File: config.mk
export PLATFORM = ihp-sg13g2
export DESIGN_NAME = hazard_exc_ctrl_flat
export DESIGN_NICKNAME = d
export VERILOG_FILES = /design/src/rtl/hazard_exc_ctrl_pkg.sv /design/src/rtl/hazard_exc_ctrl_if.sv /design/src/rtl/hazard_exc_ctrl_mdu_busy_counter.sv /design/src/rtl/hazard_exc_ctrl.sv /design/src/flat_wrapper.sv
export SDC_FILE = /design/constraint.sdc
export NUM_CORES = 1
export LEC_CHECK = 0
export ABC_AREA = 1
export BUFFER_PORTS_ARGS = -buffer_cell sg13g2_buf_4
export CELL_PAD_IN_SITES_DETAIL_PLACEMENT = 2
export CELL_PAD_IN_SITES_GLOBAL_PLACEMENT = 2
export CORE_UTILIZATION = 27
export DETAILED_ROUTE_END_ITERATION = 8
export GPL_ROUTABILITY_DRIVEN = 0
export PLACE_DENSITY = 0.84
export REMOVE_ABC_BUFFERS = 1
export SYNTH_ARGS = -nofsm -noshare
export SYNTH_HDL_FRONTEND = slang
export SYNTH_SLANG_ARGS = --single-unit
File: constraint.sdc
create_clock -name clk -period 2.3 [get_ports clk]
set_input_delay 0.345 -clock clk [delete_from_list [all_inputs] [get_ports clk]]
set_output_delay 0.345 -clock clk [all_outputs]
set_load 0.02 [all_outputs]
File: src/rtl/hazard_exc_ctrl_pkg.sv
// Shared pipeline-control definitions: timing widths, MDU latencies,
// eret sequencer states and CP0 exception codes.
package pipe_ctrl_pkg;

  // Width of the Tuse/Tnew timing fields carried down the pipe.
  localparam int TUSE_W = 2;

  // MDU occupancy after issue, in cycles.
  localparam int          MDU_CNT_W    = 4;
  localparam logic [3:0]  MDU_MULT_LAT = 4'd5;
  localparam logic [3:0]  MDU_DIV_LAT  = 4'd10;

  // eret sequencer states.
  typedef enum logic [1:0] {
    ERET_IDLE = 2'd0,
    ERET_HOLD = 2'd1,
    ERET_GO   = 2'd2
  } eret_state_e;

  // CP0 ExcCode values; 0 doubles as "no synchronous exception / interrupt".
  localparam logic [4:0] EXC_INT  = 5'd0;
  localparam logic [4:0] EXC_ADEL = 5'd4;
  localparam logic [4:0] EXC_ADES = 5'd5;
  localparam logic [4:0] EXC_RI   = 5'd10;
  localparam logic [4:0] EXC_OV   = 5'd12;

endpackage

File: src/rtl/hazard_exc_ctrl_if.sv
// Pipeline status in / stall-flush-redirect out bundle for the hazard and
// exception controller. master = pipeline side, slave = controller side.
interface hazard_exc_ctrl_if;
  import pipe_ctrl_pkg::*;

  logic [4:0]        d_rs;
  logic [4:0]        d_rt;
  logic              d_rs_used;
  logic              d_rt_used;
  logic [TUSE_W-1:0] d_rs_tuse;
  logic [TUSE_W-1:0] d_rt_tuse;
  logic [4:0]        e_dst;
  logic [4:0]        m_dst;
  logic [TUSE_W-1:0] e_tnew;
  logic [TUSE_W-1:0] m_tnew;
  logic              d_is_md;
  logic              e_md_start;
  logic              e_md_div;
  logic              d_is_eret;
  logic              e_mtc0_epc;
  logic              m_mtc0_epc;
  logic              m_valid;
  logic [4:0]        m_exc_code;
  logic              int_pending;

  logic              stall;
  logic              e_clr;
  logic              req;
  logic              eret_go;
  logic              md_busy;
  logic              in_handler;

  modport master (
    output d_rs, d_rt, d_rs_used, d_rt_used, d_rs_tuse, d_rt_tuse,
           e_dst, m_dst, e_tnew, m_tnew, d_is_md, e_md_start, e_md_div,
           d_is_eret, e_mtc0_epc, m_mtc0_epc, m_valid, m_exc_code, int_pending,
    input  stall, e_clr, req, eret_go, md_busy, in_handler
  );

  modport slave (
    input  d_rs, d_rt, d_rs_used, d_rt_used, d_rs_tuse, d_rt_tuse,
           e_dst, m_dst, e_tnew, m_tnew, d_is_md, e_md_start, e_md_div,
           d_is_eret, e_mtc0_epc, m_mtc0_epc, m_valid, m_exc_code, int_pending,
    output stall, e_clr, req, eret_go, md_busy, in_handler
  );

endinterface

File: src/rtl/hazard_exc_ctrl_mdu_busy_counter.sv
// MDU occupancy down-counter: loaded with the mult/div latency on issue,
// counts down to zero, busy while non-zero.
module mdu_busy_counter
  import pipe_ctrl_pkg::*;
(
  input  logic clk,
  input  logic reset,
  input  logic i_load,
  input  logic i_div,
  output logic o_busy
);

  logic [MDU_CNT_W-1:0] r_cnt;

  // Load on issue, otherwise count down and park at zero.
  always_ff @(posedge clk) begin
    if (reset) begin
      r_cnt <= '0;
    end else if (i_load) begin
      r_cnt <= i_div ? MDU_DIV_LAT : MDU_MULT_LAT;
    end else if (r_cnt != '0) begin
      r_cnt <= r_cnt - 1'b1;
    end
  end

  assign o_busy = (r_cnt != '0);

endmodule

File: src/rtl/hazard_exc_ctrl.sv
// Hazard / exception controller: data-hazard and MDU stalls, eret
// sequencing around pending EPC writes, exception request and handler flag.
module hazard_exc_ctrl
  import pipe_ctrl_pkg::*;
(
  input  logic            clk,
  input  logic            reset,
  hazard_exc_ctrl_if.slave bus
);

  localparam logic [1:0] S_IDLE = ERET_IDLE;
  localparam logic [1:0] S_HOLD = ERET_HOLD;
  localparam logic [1:0] S_GO   = ERET_GO;

  logic [1:0] r_state;
  logic [1:0] w_state_nxt;
  logic       r_in_handler;
  logic       w_hz_rs;
  logic       w_hz_rt;
  logic       w_req;
  logic       w_md_start;
  logic       w_cnt_busy;
  logic       w_md_busy;
  logic       w_hold;
  logic       w_stall;
  logic       w_eret_go;
  logic       w_epc_pending;

  // A source stalls when a younger-than-needed producer in E or M targets it.
  function automatic logic src_hazard(
    input logic              used,
    input logic [4:0]        src,
    input logic [TUSE_W-1:0] tuse,
    input logic [4:0]        edst,
    input logic [TUSE_W-1:0] etnew,
    input logic [4:0]        mdst,
    input logic [TUSE_W-1:0] mtnew
  );
    return used && (src != 5'd0) &&
           (((edst == src) && (etnew > tuse)) || ((mdst == src) && (mtnew > tuse)));
  endfunction

  assign w_hz_rs = src_hazard(bus.d_rs_used, bus.d_rs, bus.d_rs_tuse,
                              bus.e_dst, bus.e_tnew, bus.m_dst, bus.m_tnew);
  assign w_hz_rt = src_hazard(bus.d_rt_used, bus.d_rt, bus.d_rt_tuse,
                              bus.e_dst, bus.e_tnew, bus.m_dst, bus.m_tnew);

  // An interrupt is only taken outside the handler; sync exceptions always are.
  assign w_req = bus.m_valid &&
                 ((bus.m_exc_code != EXC_INT) || (bus.int_pending && !r_in_handler));

  // A flushed mult/div never reaches the MDU.
  assign w_md_start = bus.e_md_start && !w_req;

  mdu_busy_counter u_mdu (
    .clk    (clk),
    .reset  (reset),
    .i_load (w_md_start),
    .i_div  (bus.e_md_div),
    .o_busy (w_cnt_busy)
  );

  assign w_md_busy     = w_cnt_busy || w_md_start;
  assign w_hold        = (r_state == S_HOLD);
  assign w_epc_pending = bus.e_mtc0_epc || bus.m_mtc0_epc;
  assign w_stall       = (w_hz_rs || w_hz_rt || (w_md_busy && bus.d_is_md) || w_hold) && !w_req;
  assign w_eret_go     = (r_state == S_GO) && !w_req;

  // eret waits in HOLD until no mtc0 to EPC is in flight, then redirects once.
  always_comb begin
    w_state_nxt = r_state;
    if (w_req) begin
      w_state_nxt = S_IDLE;
    end else begin
      case (r_state)
        S_IDLE:  if (bus.d_is_eret) w_state_nxt = w_epc_pending ? S_HOLD : S_GO;
        S_HOLD:  if (!w_epc_pending) w_state_nxt = S_GO;
        S_GO:    w_state_nxt = S_IDLE;
        default: w_state_nxt = S_IDLE;
      endcase
    end
  end

  // Sequencer state register.
  always_ff @(posedge clk) begin
    if (reset) r_state <= S_IDLE;
    else       r_state <= w_state_nxt;
  end

  // Handler flag: set on exception entry, cleared on eret; entry wins.
  always_ff @(posedge clk) begin
    if (reset)          r_in_handler <= 1'b0;
    else if (w_req)     r_in_handler <= 1'b1;
    else if (w_eret_go) r_in_handler <= 1'b0;
  end

  assign bus.stall      = w_stall;
  assign bus.e_clr      = w_stall;
  assign bus.req        = w_req;
  assign bus.eret_go    = w_eret_go;
  assign bus.md_busy    = w_md_busy;
  assign bus.in_handler = r_in_handler;

endmodule

File: src/flat_wrapper.sv
// flat-port wrapper written by rule: the top's interface ports become plain ports
module hazard_exc_ctrl_flat import pipe_ctrl_pkg::*;
  (clk, reset, bus_d_rs, bus_d_rt, bus_d_rs_used, bus_d_rt_used, bus_d_rs_tuse, bus_d_rt_tuse, bus_e_dst, bus_m_dst, bus_e_tnew, bus_m_tnew, bus_d_is_md, bus_e_md_start, bus_e_md_div, bus_d_is_eret, bus_e_mtc0_epc, bus_m_mtc0_epc, bus_m_valid, bus_m_exc_code, bus_int_pending, bus_stall, bus_e_clr, bus_req, bus_eret_go, bus_md_busy, bus_in_handler);
  hazard_exc_ctrl_if bus_i ();
  input  logic clk;
  input  logic reset;
  input wire logic [$bits(bus_i.d_rs)-1:0] bus_d_rs;
  input wire logic [$bits(bus_i.d_rt)-1:0] bus_d_rt;
  input wire logic [$bits(bus_i.d_rs_used)-1:0] bus_d_rs_used;
  input wire logic [$bits(bus_i.d_rt_used)-1:0] bus_d_rt_used;
  input wire logic [$bits(bus_i.d_rs_tuse)-1:0] bus_d_rs_tuse;
  input wire logic [$bits(bus_i.d_rt_tuse)-1:0] bus_d_rt_tuse;
  input wire logic [$bits(bus_i.e_dst)-1:0] bus_e_dst;
  input wire logic [$bits(bus_i.m_dst)-1:0] bus_m_dst;
  input wire logic [$bits(bus_i.e_tnew)-1:0] bus_e_tnew;
  input wire logic [$bits(bus_i.m_tnew)-1:0] bus_m_tnew;
  input wire logic [$bits(bus_i.d_is_md)-1:0] bus_d_is_md;
  input wire logic [$bits(bus_i.e_md_start)-1:0] bus_e_md_start;
  input wire logic [$bits(bus_i.e_md_div)-1:0] bus_e_md_div;
  input wire logic [$bits(bus_i.d_is_eret)-1:0] bus_d_is_eret;
  input wire logic [$bits(bus_i.e_mtc0_epc)-1:0] bus_e_mtc0_epc;
  input wire logic [$bits(bus_i.m_mtc0_epc)-1:0] bus_m_mtc0_epc;
  input wire logic [$bits(bus_i.m_valid)-1:0] bus_m_valid;
  input wire logic [$bits(bus_i.m_exc_code)-1:0] bus_m_exc_code;
  input wire logic [$bits(bus_i.int_pending)-1:0] bus_int_pending;
  output wire logic [$bits(bus_i.stall)-1:0] bus_stall;
  output wire logic [$bits(bus_i.e_clr)-1:0] bus_e_clr;
  output wire logic [$bits(bus_i.req)-1:0] bus_req;
  output wire logic [$bits(bus_i.eret_go)-1:0] bus_eret_go;
  output wire logic [$bits(bus_i.md_busy)-1:0] bus_md_busy;
  output wire logic [$bits(bus_i.in_handler)-1:0] bus_in_handler;
  assign bus_i.d_rs = bus_d_rs;
  assign bus_i.d_rt = bus_d_rt;
  assign bus_i.d_rs_used = bus_d_rs_used;
  assign bus_i.d_rt_used = bus_d_rt_used;
  assign bus_i.d_rs_tuse = bus_d_rs_tuse;
  assign bus_i.d_rt_tuse = bus_d_rt_tuse;
  assign bus_i.e_dst = bus_e_dst;
  assign bus_i.m_dst = bus_m_dst;
  assign bus_i.e_tnew = bus_e_tnew;
  assign bus_i.m_tnew = bus_m_tnew;
  assign bus_i.d_is_md = bus_d_is_md;
  assign bus_i.e_md_start = bus_e_md_start;
  assign bus_i.e_md_div = bus_e_md_div;
  assign bus_i.d_is_eret = bus_d_is_eret;
  assign bus_i.e_mtc0_epc = bus_e_mtc0_epc;
  assign bus_i.m_mtc0_epc = bus_m_mtc0_epc;
  assign bus_i.m_valid = bus_m_valid;
  assign bus_i.m_exc_code = bus_m_exc_code;
  assign bus_i.int_pending = bus_int_pending;
  assign bus_stall = bus_i.stall;
  assign bus_e_clr = bus_i.e_clr;
  assign bus_req = bus_i.req;
  assign bus_eret_go = bus_i.eret_go;
  assign bus_md_busy = bus_i.md_busy;
  assign bus_in_handler = bus_i.in_handler;
  hazard_exc_ctrl u_core (.clk(clk), .reset(reset), .bus(bus_i));
endmodule
==> impl_metrics.json, run 1 <==
{
  "status": "complete, no violations",
  "synthMuxAreaShare_pct": 0,
  "reg2reg_to": "u_core.u_mdu.r_cnt[1]",
  "dpl.hpwl_um": 4250,
  "cts_sinks": 7,
  "grt_max_degree": 7,
  "whs_ns": 0.322,
  "syn_inst": 130,
  "first_global_vias": 1093,
  "yosys_warnings": 1,
  "drc_errors": 0,
  "drtIter0Drc": 21,
  "yosys.area.top_type_share_pct": 22.8,
  "criticalPathCategory": "in2out",
  "ir_drop_uv": 3840,
  "metal2_length_um": 2770,
  "route.metal4.wl_um": 73,
  "cts_hold_buf": 0,
  "yosysMostFrequentCell": "nand2_1",
  "p_leak_nw": 197,
  "crit_path_start_kind": "input pin",
  "ios": 51,
  "hold_end": "u_core.u_mdu.r_cnt[1]",
  "fill_cells": 390,
  "ys_ff_latch": 7,
  "layout.nets": 235,
  "wire_per_inst_um": 24.4,
  "powerDensity_nw_per_um2": 207,
  "sequentialPowerShare_pct": 42.0,
  "core-area_sq_um": 5310,
  "crit_required_ns": 1.96,
  "switching_power_w": 0.000135,
  "area_growth_pct": 54.0,
  "clk_latency_ns": 0.16,
  "yosysTopAreaCell": "dfrbpq_1",
  "pwr-share-comb_pct": 41.4,
  "cts_made_buffers": 3,
  "crit_fanout": 6,
  "setup_violations": 0,
  "port_buffers": 50,
  "synth_cell_type_count": 27,
  "cts_tree": "done",
  "cp-end-kind": "output pin",
  "nWellTaps": 0,
  "drive_gt1_share_pct": 38.1,
  "ant_nets": 0,
  "initial_core_util_pct": 28.3,
  "clock_power_share_pct": 16.6,
  "clock_path_buffers": 2,
  "fin_crit_sh_pct": 64.1,
  "vias": 914,
  "synth.cell_area_sq_um": 1500,
  "die_area_sq_um": 12000,
  "clkTransAtPathRegs_ns": 0.03,
  "finish.utilization_pct": 43.6,
  "grt-ovfl-total": 0,
  "synth-xor-area-share_pct": 19.3,
  "synthSimpleGateAreaFrac_pct": 45.8,
  "timing.slew.headroom_pct": 94.4,
  "rows": 19,
  "finalHoldViolCount": 0,
  "synth_area_leaders": "dfrbpq_1 23%, xnor2_1 17%, nand2_1 17%",
  "rsz0062_at_grt": "no",
  "final_max_slew_viol_count": 0,
  "rr_startpoint": "u_core.u_mdu.r_cnt[0]",
  "period_needed_ns": 1.48,
  "root_buffer": "buf_4",
  "hp-class": "in2reg",
  "wirelength_um": 4610,
  "fmax_ghz": 0.678,
  "antenna_found_initial": 0,
  "first_pass_iters": 4,
  "wl_metal3_um": 1770,
  "yosysSeqAreaShare_pct": 22.8,
  "arrival_ns": 1.13,
  "via_per_inst": 4.84,
  "synth_compound_area_share_pct": 6.28,
  "swShare_pct": 28.3,
  "grt_first_pass_wirelength_um": 7290,
  "fin_setup_tns_ns": 0,
  "cap_violations": 0,
  "dr.max_layer_used": "Metal4",
  "tightest_slew_ns": 0.140,
  "groute.usage.overall_pct": 5.45,
  "hold_depth": 2,
  "synthTopCellsByCount": "35 x nand2_1, 18 x xnor2_1, 13 x nor2_1",
  "p_int_w": 0.000343,
  "synth_flop_cell": "dfrbpq_1",
  "synth.avg_cell_area_sq_um": 11.6,
  "htree_levels": 1,
  "cts_resized": 0,
  "hp-start": "reset",
  "post-cts-setup-buffers": 0,
  "fanout_violations": 0,
  "diodes": 0,
  "reg2reg_depth": 7,
  "reg2reg_slack_ns": 1.32,
  "fin_skew_ns": 0.00259,
  "synth_comb_area_leader": "simple AND/OR/NAND/NOR gates",
  "die_x_um": 110,
  "die_h_um": 110
}
## logic make-up (layout without fill, tap and decap cells)
kind of cell	count (synthesis)	in the layout
compound gates	9	9
xor+xnor	20	20
buf+inv	14	67
flops	7	7
other cells	1	7
simple gates	79	79
## through the flow
| step | power [W] | cell area (sq um) | setup WS (ns) | instances |
|---|---|---|---|---|
| 2_1_floorplan | 0.000307 | 1540 | 0.942 | 135 |
| 3_3_place_gp | 0.000391 | 2260 | 0.856 | 185 |
| 3_5_place_dp | 0.000399 | 2260 | 0.813 | 185 |
| 4_1_cts | 0.000482 | 2310 | 0.811 | 189 |
| 5_1_grt | 0.000506 | 2310 | 0.692 | 189 |
| 6_report | 0.000479 | 2310 | 0.825 | 189 |
## critical path, stage by stage
cell      delay, ns
buf_4          0.06
inv_2          0.02
nand2b_1       0.06
nor2_2         0.06
nand2_2        0.05
nand2_2        0.07
nand2_2        0.10
nand2_2        0.07
nand2_2        0.05
nand2_2        0.03
nor2_2         0.04
nor2b_2        0.06
buf_4          0.11
## cell usage in the layout (no fill, tap or decap), types with 2 or more instances in the layout
cell	synthesis	routed
nor3_2	2	2
nor2_1	13	13
nor2_2	4	4
nand2b_1	3	3
nor3_1	3	3
a21oi_1	4	4
buf_4	0	53
xnor2_1	18	18
nand2_1	35	35
o21ai_1	2	2
dfrbpq_1	7	7
tiehi	1	7
nor2b_2	2	2
nand2_2	7	7
a21oi_2	2	2
inv_1	12	13
xor2_1	2	2
nor2b_1	3	3
## final cells by class
cell class,count,area (sq um),area share (%)
Clock buffer,3,43.5,1.88
Clock inverter,1,5.44,0.235
Inverter,13,72.6,3.14
Multi-Input combinational cell,108,1070,46.4
Sequential cell,7,343,14.8
Tie cell,7,50.8,2.20
Timing Repair Buffer,50,726,31.4
## state kept, by name, summed over array words and instances (netlist names)
signal and count:
u_core.u_mdu.r_cnt 4, u_core.r_state 2, u_core.bus.in_handler 1
## metal layers
metal / track usage (%) / vias up
Metal1: - / 517
Metal4: 0.120 / 0
Metal5: 0 / -
Metal2: 15.4 / 388
Metal3: 7.43 / 9
## power groups by stage
stage          Combinational, W  Clock (W)  Sequential (W)
2_1_floorplan          0.000107          0        0.000200
3_3_place_gp           0.000190          0        0.000201
3_5_place_dp           0.000197          0        0.000202
4_1_cts                0.000201  0.0000801        0.000201
5_1_grt                0.000217  0.0000867        0.000203
6_report               0.000198  0.0000795        0.000201
## how the worst max path moves through the flow
stage	cells past startpoint	to	start
detailed placement	13	bus_stall	bus_m_exc_code[1]
floorplan	10	bus_e_clr	bus_m_exc_code[0]
CTS	13	bus_stall	bus_d_rt_tuse[1]
global route	13	bus_e_clr	bus_d_rs_tuse[1]
finish	13	bus_stall	bus_m_exc_code[1]
global placement	12	bus_e_clr	bus_m_exc_code[0]
Power figures use the tool's default switching activity.
==> run 2, diff against run 1 <==
--- a/config.mk
+++ b/config.mk
@@ -5,14 +5,14 @@
 export SDC_FILE = /design/constraint.sdc
 export NUM_CORES = 1
 export LEC_CHECK = 0
-export ABC_AREA = 1
+export ABC_AREA = 0
 export BUFFER_PORTS_ARGS = -buffer_cell sg13g2_buf_4
 export CELL_PAD_IN_SITES_DETAIL_PLACEMENT = 2
 export CELL_PAD_IN_SITES_GLOBAL_PLACEMENT = 2
-export CORE_UTILIZATION = 27
+export CORE_UTILIZATION = 22
 export DETAILED_ROUTE_END_ITERATION = 8
 export GPL_ROUTABILITY_DRIVEN = 0
-export PLACE_DENSITY = 0.84
+export PLACE_DENSITY = 0.74
 export REMOVE_ABC_BUFFERS = 1
 export SYNTH_ARGS = -nofsm -noshare
 export SYNTH_HDL_FRONTEND = slang
==> constraint.sdc (replaced) <==
create_clock -name clk -period 1.2 [get_ports clk]
set_input_delay 0.18 -clock clk [delete_from_list [all_inputs] [get_ports clk]]
set_output_delay 0.18 -clock clk [all_outputs]
set_load 0.02 [all_outputs]
==> run 2 against run 1 <==
  * The flow now finishes with violations (setup timing)
  * Clock power grew 94%
  * Worst hold slack lost 0.15 ns
  * Area after synthesis down 12%
  * Die area up 5.6%
  * Cell count shrank 11%
  * Largest cell class unchanged
  * Critical endpoint is now bus_e_clr
  * Total power increased by 67%
  * Routed wire length is 0.74% higher
==> impl_metrics.json, run 2 <==
{
  "cts_hold_buf": 0,
  "synth-xor-area-share_pct": 23.0,
  "final-instance-count-excl-fill": 168,
  "worst_slack_ns": -0.00667,
  "yosysTopAreaCell": "dfrbpq_1",
  "root_buffer": "buf_4",
  "cts_sinks": 7,
  "ios": 51,
  "crit_fanout": 2,
  "period_needed_ns": 1.21,
  "whs_ns": 0.168,
  "htree_levels": 1,
  "fin_setup_tns_ns": -0.0127,
  "mostFrequentLayoutCell": "buf_4",
  "critPathMostFrequentCell": "o21ai_1",
  "synthSimpleGateAreaFrac_pct": 32.0,
  "max_stage_delay_ns": 0.22,
  "synth_flop_cell": "dfrbpq_1",
  "cts_tree": "done",
  "grt_max_degree": 7,
  "synth_comb_area_leader": "simple AND/OR/NAND/NOR gates",
  "violations": "setup timing",
  "final_max_slew_viol_count": 0,
  "setup_violations": 2,
  "ir_drop_uv": 852,
  "yosysMostFrequentCell": "xnor2_1",
  "p_int_w": 0.000604,
  "clock_path_buffers": 2,
  "synth_area_leaders": "dfrbpq_1 26%, xnor2_1 20%, a21oi_1 6.2%",
  "grt_first_pass_wirelength_um": 7080,
  "synthMuxAreaShare_pct": 0,
  "rsz0062_at_grt": "yes",
  "fanout_violations": 0,
  "finalHoldViolCount": 0,
  "vias": 864,
  "synthTopCellsByCount": "18 x xnor2_1, 9 x a21oi_1, 9 x nand2_1, 9 x o21ai_1, 7 x dfrbpq_1",
  "yosys_warnings": 1,
  "groute.usage.overall_pct": 5.21,
  "grt-ovfl-total": 0,
  "power_w": 0.000799,
  "drive_gt1_share_pct": 36.9,
  "status": "finished with violations",
  "nWellTaps": 0,
  "initial_core_util_pct": 22.7,
  "die_h_um": 113,
  "crit_path_start_kind": "register",
  "hold_depth": 2,
  "fin_crit_sh_pct": 101,
  "area_growth_pct": 66.8,
  "clk_latency_ns": 0.16,
  "synth.avg_cell_area_sq_um": 13.3,
  "cp-end-kind": "output pin",
  "via_per_inst": 5.14,
  "first_global_vias": 989,
  "largest_reg_flops": 4,
  "synth.cell_area_sq_um": 1330,
  "diodes": 0,
  "path_delay_family": "simple AND/OR/NAND/NOR gates",
  "die_x_um": 113,
  "swShare_pct": 24.4,
  "pwr-share-comb_pct": 36.2,
  "dpl.hpwl_um": 4200,
  "rows": 20,
  "clkTransAtPathRegs_ns": 0.04,
  "cap_violations": 0,
  "synth_cell_type_count": 26,
  "fin_skew_ns": 0.00321,
  "syn_inst": 100,
  "cp.depth": 6,
  "layout_common_cells": "53 x buf_4, 18 x xnor2_1, 9 x nand2_1, 9 x o21ai_1, 9 x a21oi_1",
  "hp-class": "in2reg",
  "cts_made_buffers": 3,
  "crit_path_cell_trace": "or4_1 -> o21ai_1 -> o21ai_1 -> nand2_1 -> nand3_1 -> buf_4",
  "reg2reg_slack_ns": 0.22,
  "wire_per_inst_um": 27.7,
  "port_buffers": 50,
  "dp_cells": 157,
  "yosysSeqAreaShare_pct": 25.9,
  "reg2reg_depth": 7,
  "p_leak_nw": 235,
  "drc_errors": 0,
  "criticalPathCategory": "reg2out",
  "synth_compound_area_share_pct": 15.2,
  "critPathBufInv": 1,
  "tightest_slew_ns": 0.200,
  "first_pass_iters": 4,
  "ant_nets": 0,
  "core-area_sq_um": 5840,
  "fmax_ghz": 0.829,
  "switching_power_w": 0.000195,
  "slowest_stage": "or4_1",
  "drtIter0Drc": 45,
  "antenna_found_initial": 0,
  "clock_power_share_pct": 19.3,
  "ys_ff_latch": 7,
  "die_area_sq_um": 12700,
  "crit_required_ns": 1.02,
  "yosys.area.top_type_share_pct": 25.9,
  "sequentialPowerShare_pct": 44.5,
  "arrival_ns": 1.03,
  "wirelength_um": 4650,
  "powerDensity_nw_per_um2": 361,
  "timing.slew.headroom_pct": 92.0,
  "top_register": "u_core.u_mdu.r_cnt",
  "layout.nets": 214
}
-- run 2: cell count changes after synthesis, sizes merged, moves of 2 or more --
cell	delta
nor3	-4
or4	+3
nor2	-12
o21ai	+7
a21oi	+3
nand2	-32
nand3	+3
inv	-7
nor4	+5
and2	+2
-- run 2: metal layers --
layer / share of wire, % / global-route usage, % / routed length, um
Metal5: 0 / 0 / 0
Metal3: 43 / 7.74 / 1990
Metal4: 0.58 / 0 / 27
Metal2: 57 / 13.8 / 2630
-- run 2: worst reg2reg max path, delay by kind of cell (launching register included) --
family | cells | stage delay, ns
AND/OR/NAND/NOR | 5 | 0.53
buffers and inverters | 2 | 0.15
flip-flops | 1 | 0.19
-- run 2: cell families (layout without fill, tap and decap cells) --
| kind of cell | after synthesis | after routing |
|---|---|---|
| simple gates | 43 | 43 |
| buf+inv | 7 | 69 |
| other cells | 1 | 7 |
| compound gates | 21 | 21 |
| xor+xnor | 21 | 21 |
| flops | 7 | 7 |
-- run 2: timing repair --
item | CTS | global route
gates resized for setup | 3 | 2
pin swaps | 3 | 3
setup buffers | 4 | 3
hold endpoints to repair | 0 | 0
setup endpoints to repair | 3 | 4
-- run 2: layout make-up --
class                   instances  area [sq um]
clock buffers                   3          43.5
clock inverters                 1          5.44
fillers                       433          3630
inverters                       6          38.1
multi-input cells              85           931
flip-flops and latches          7           350
tie cells                       7          50.8
repair buffers                 59           793
-- run 2: worst paths after layout --
path                                            start               endpoint
worst max-delay path            u_core.u_mdu.r_cnt[2]              bus_e_clr
worst min-delay path                            reset  u_core.u_mdu.r_cnt[0]
worst max register to register  u_core.bus.in_handler      u_core.r_state[0]
worst min register to register  u_core.u_mdu.r_cnt[3]  u_core.u_mdu.r_cnt[3]
-- run 2: power by group through the flow --
stage          Sequential [W]  Clock (W)  Combinational, W
6_report             0.000356   0.000154          0.000289
4_1_cts              0.000355   0.000157          0.000289
3_3_place_gp         0.000355          0          0.000273
3_5_place_dp         0.000356          0          0.000280
5_1_grt              0.000358   0.000168          0.000318
2_1_floorplan        0.000354          0          0.000124
-- run 2: through the flow --
step / utilization (%) / setup WS, ns / instance area, sq um
floorplan: - / 0.128 / 1360
global placement: 36.0 / 0.0262 / 2100
detailed placement: 36.0 / -0.00687 / 2100
CTS: 37.4 / -0.0400 / 2190
global route: 37.9 / -0.119 / 2210
finish: 37.9 / -0.00667 / 2210
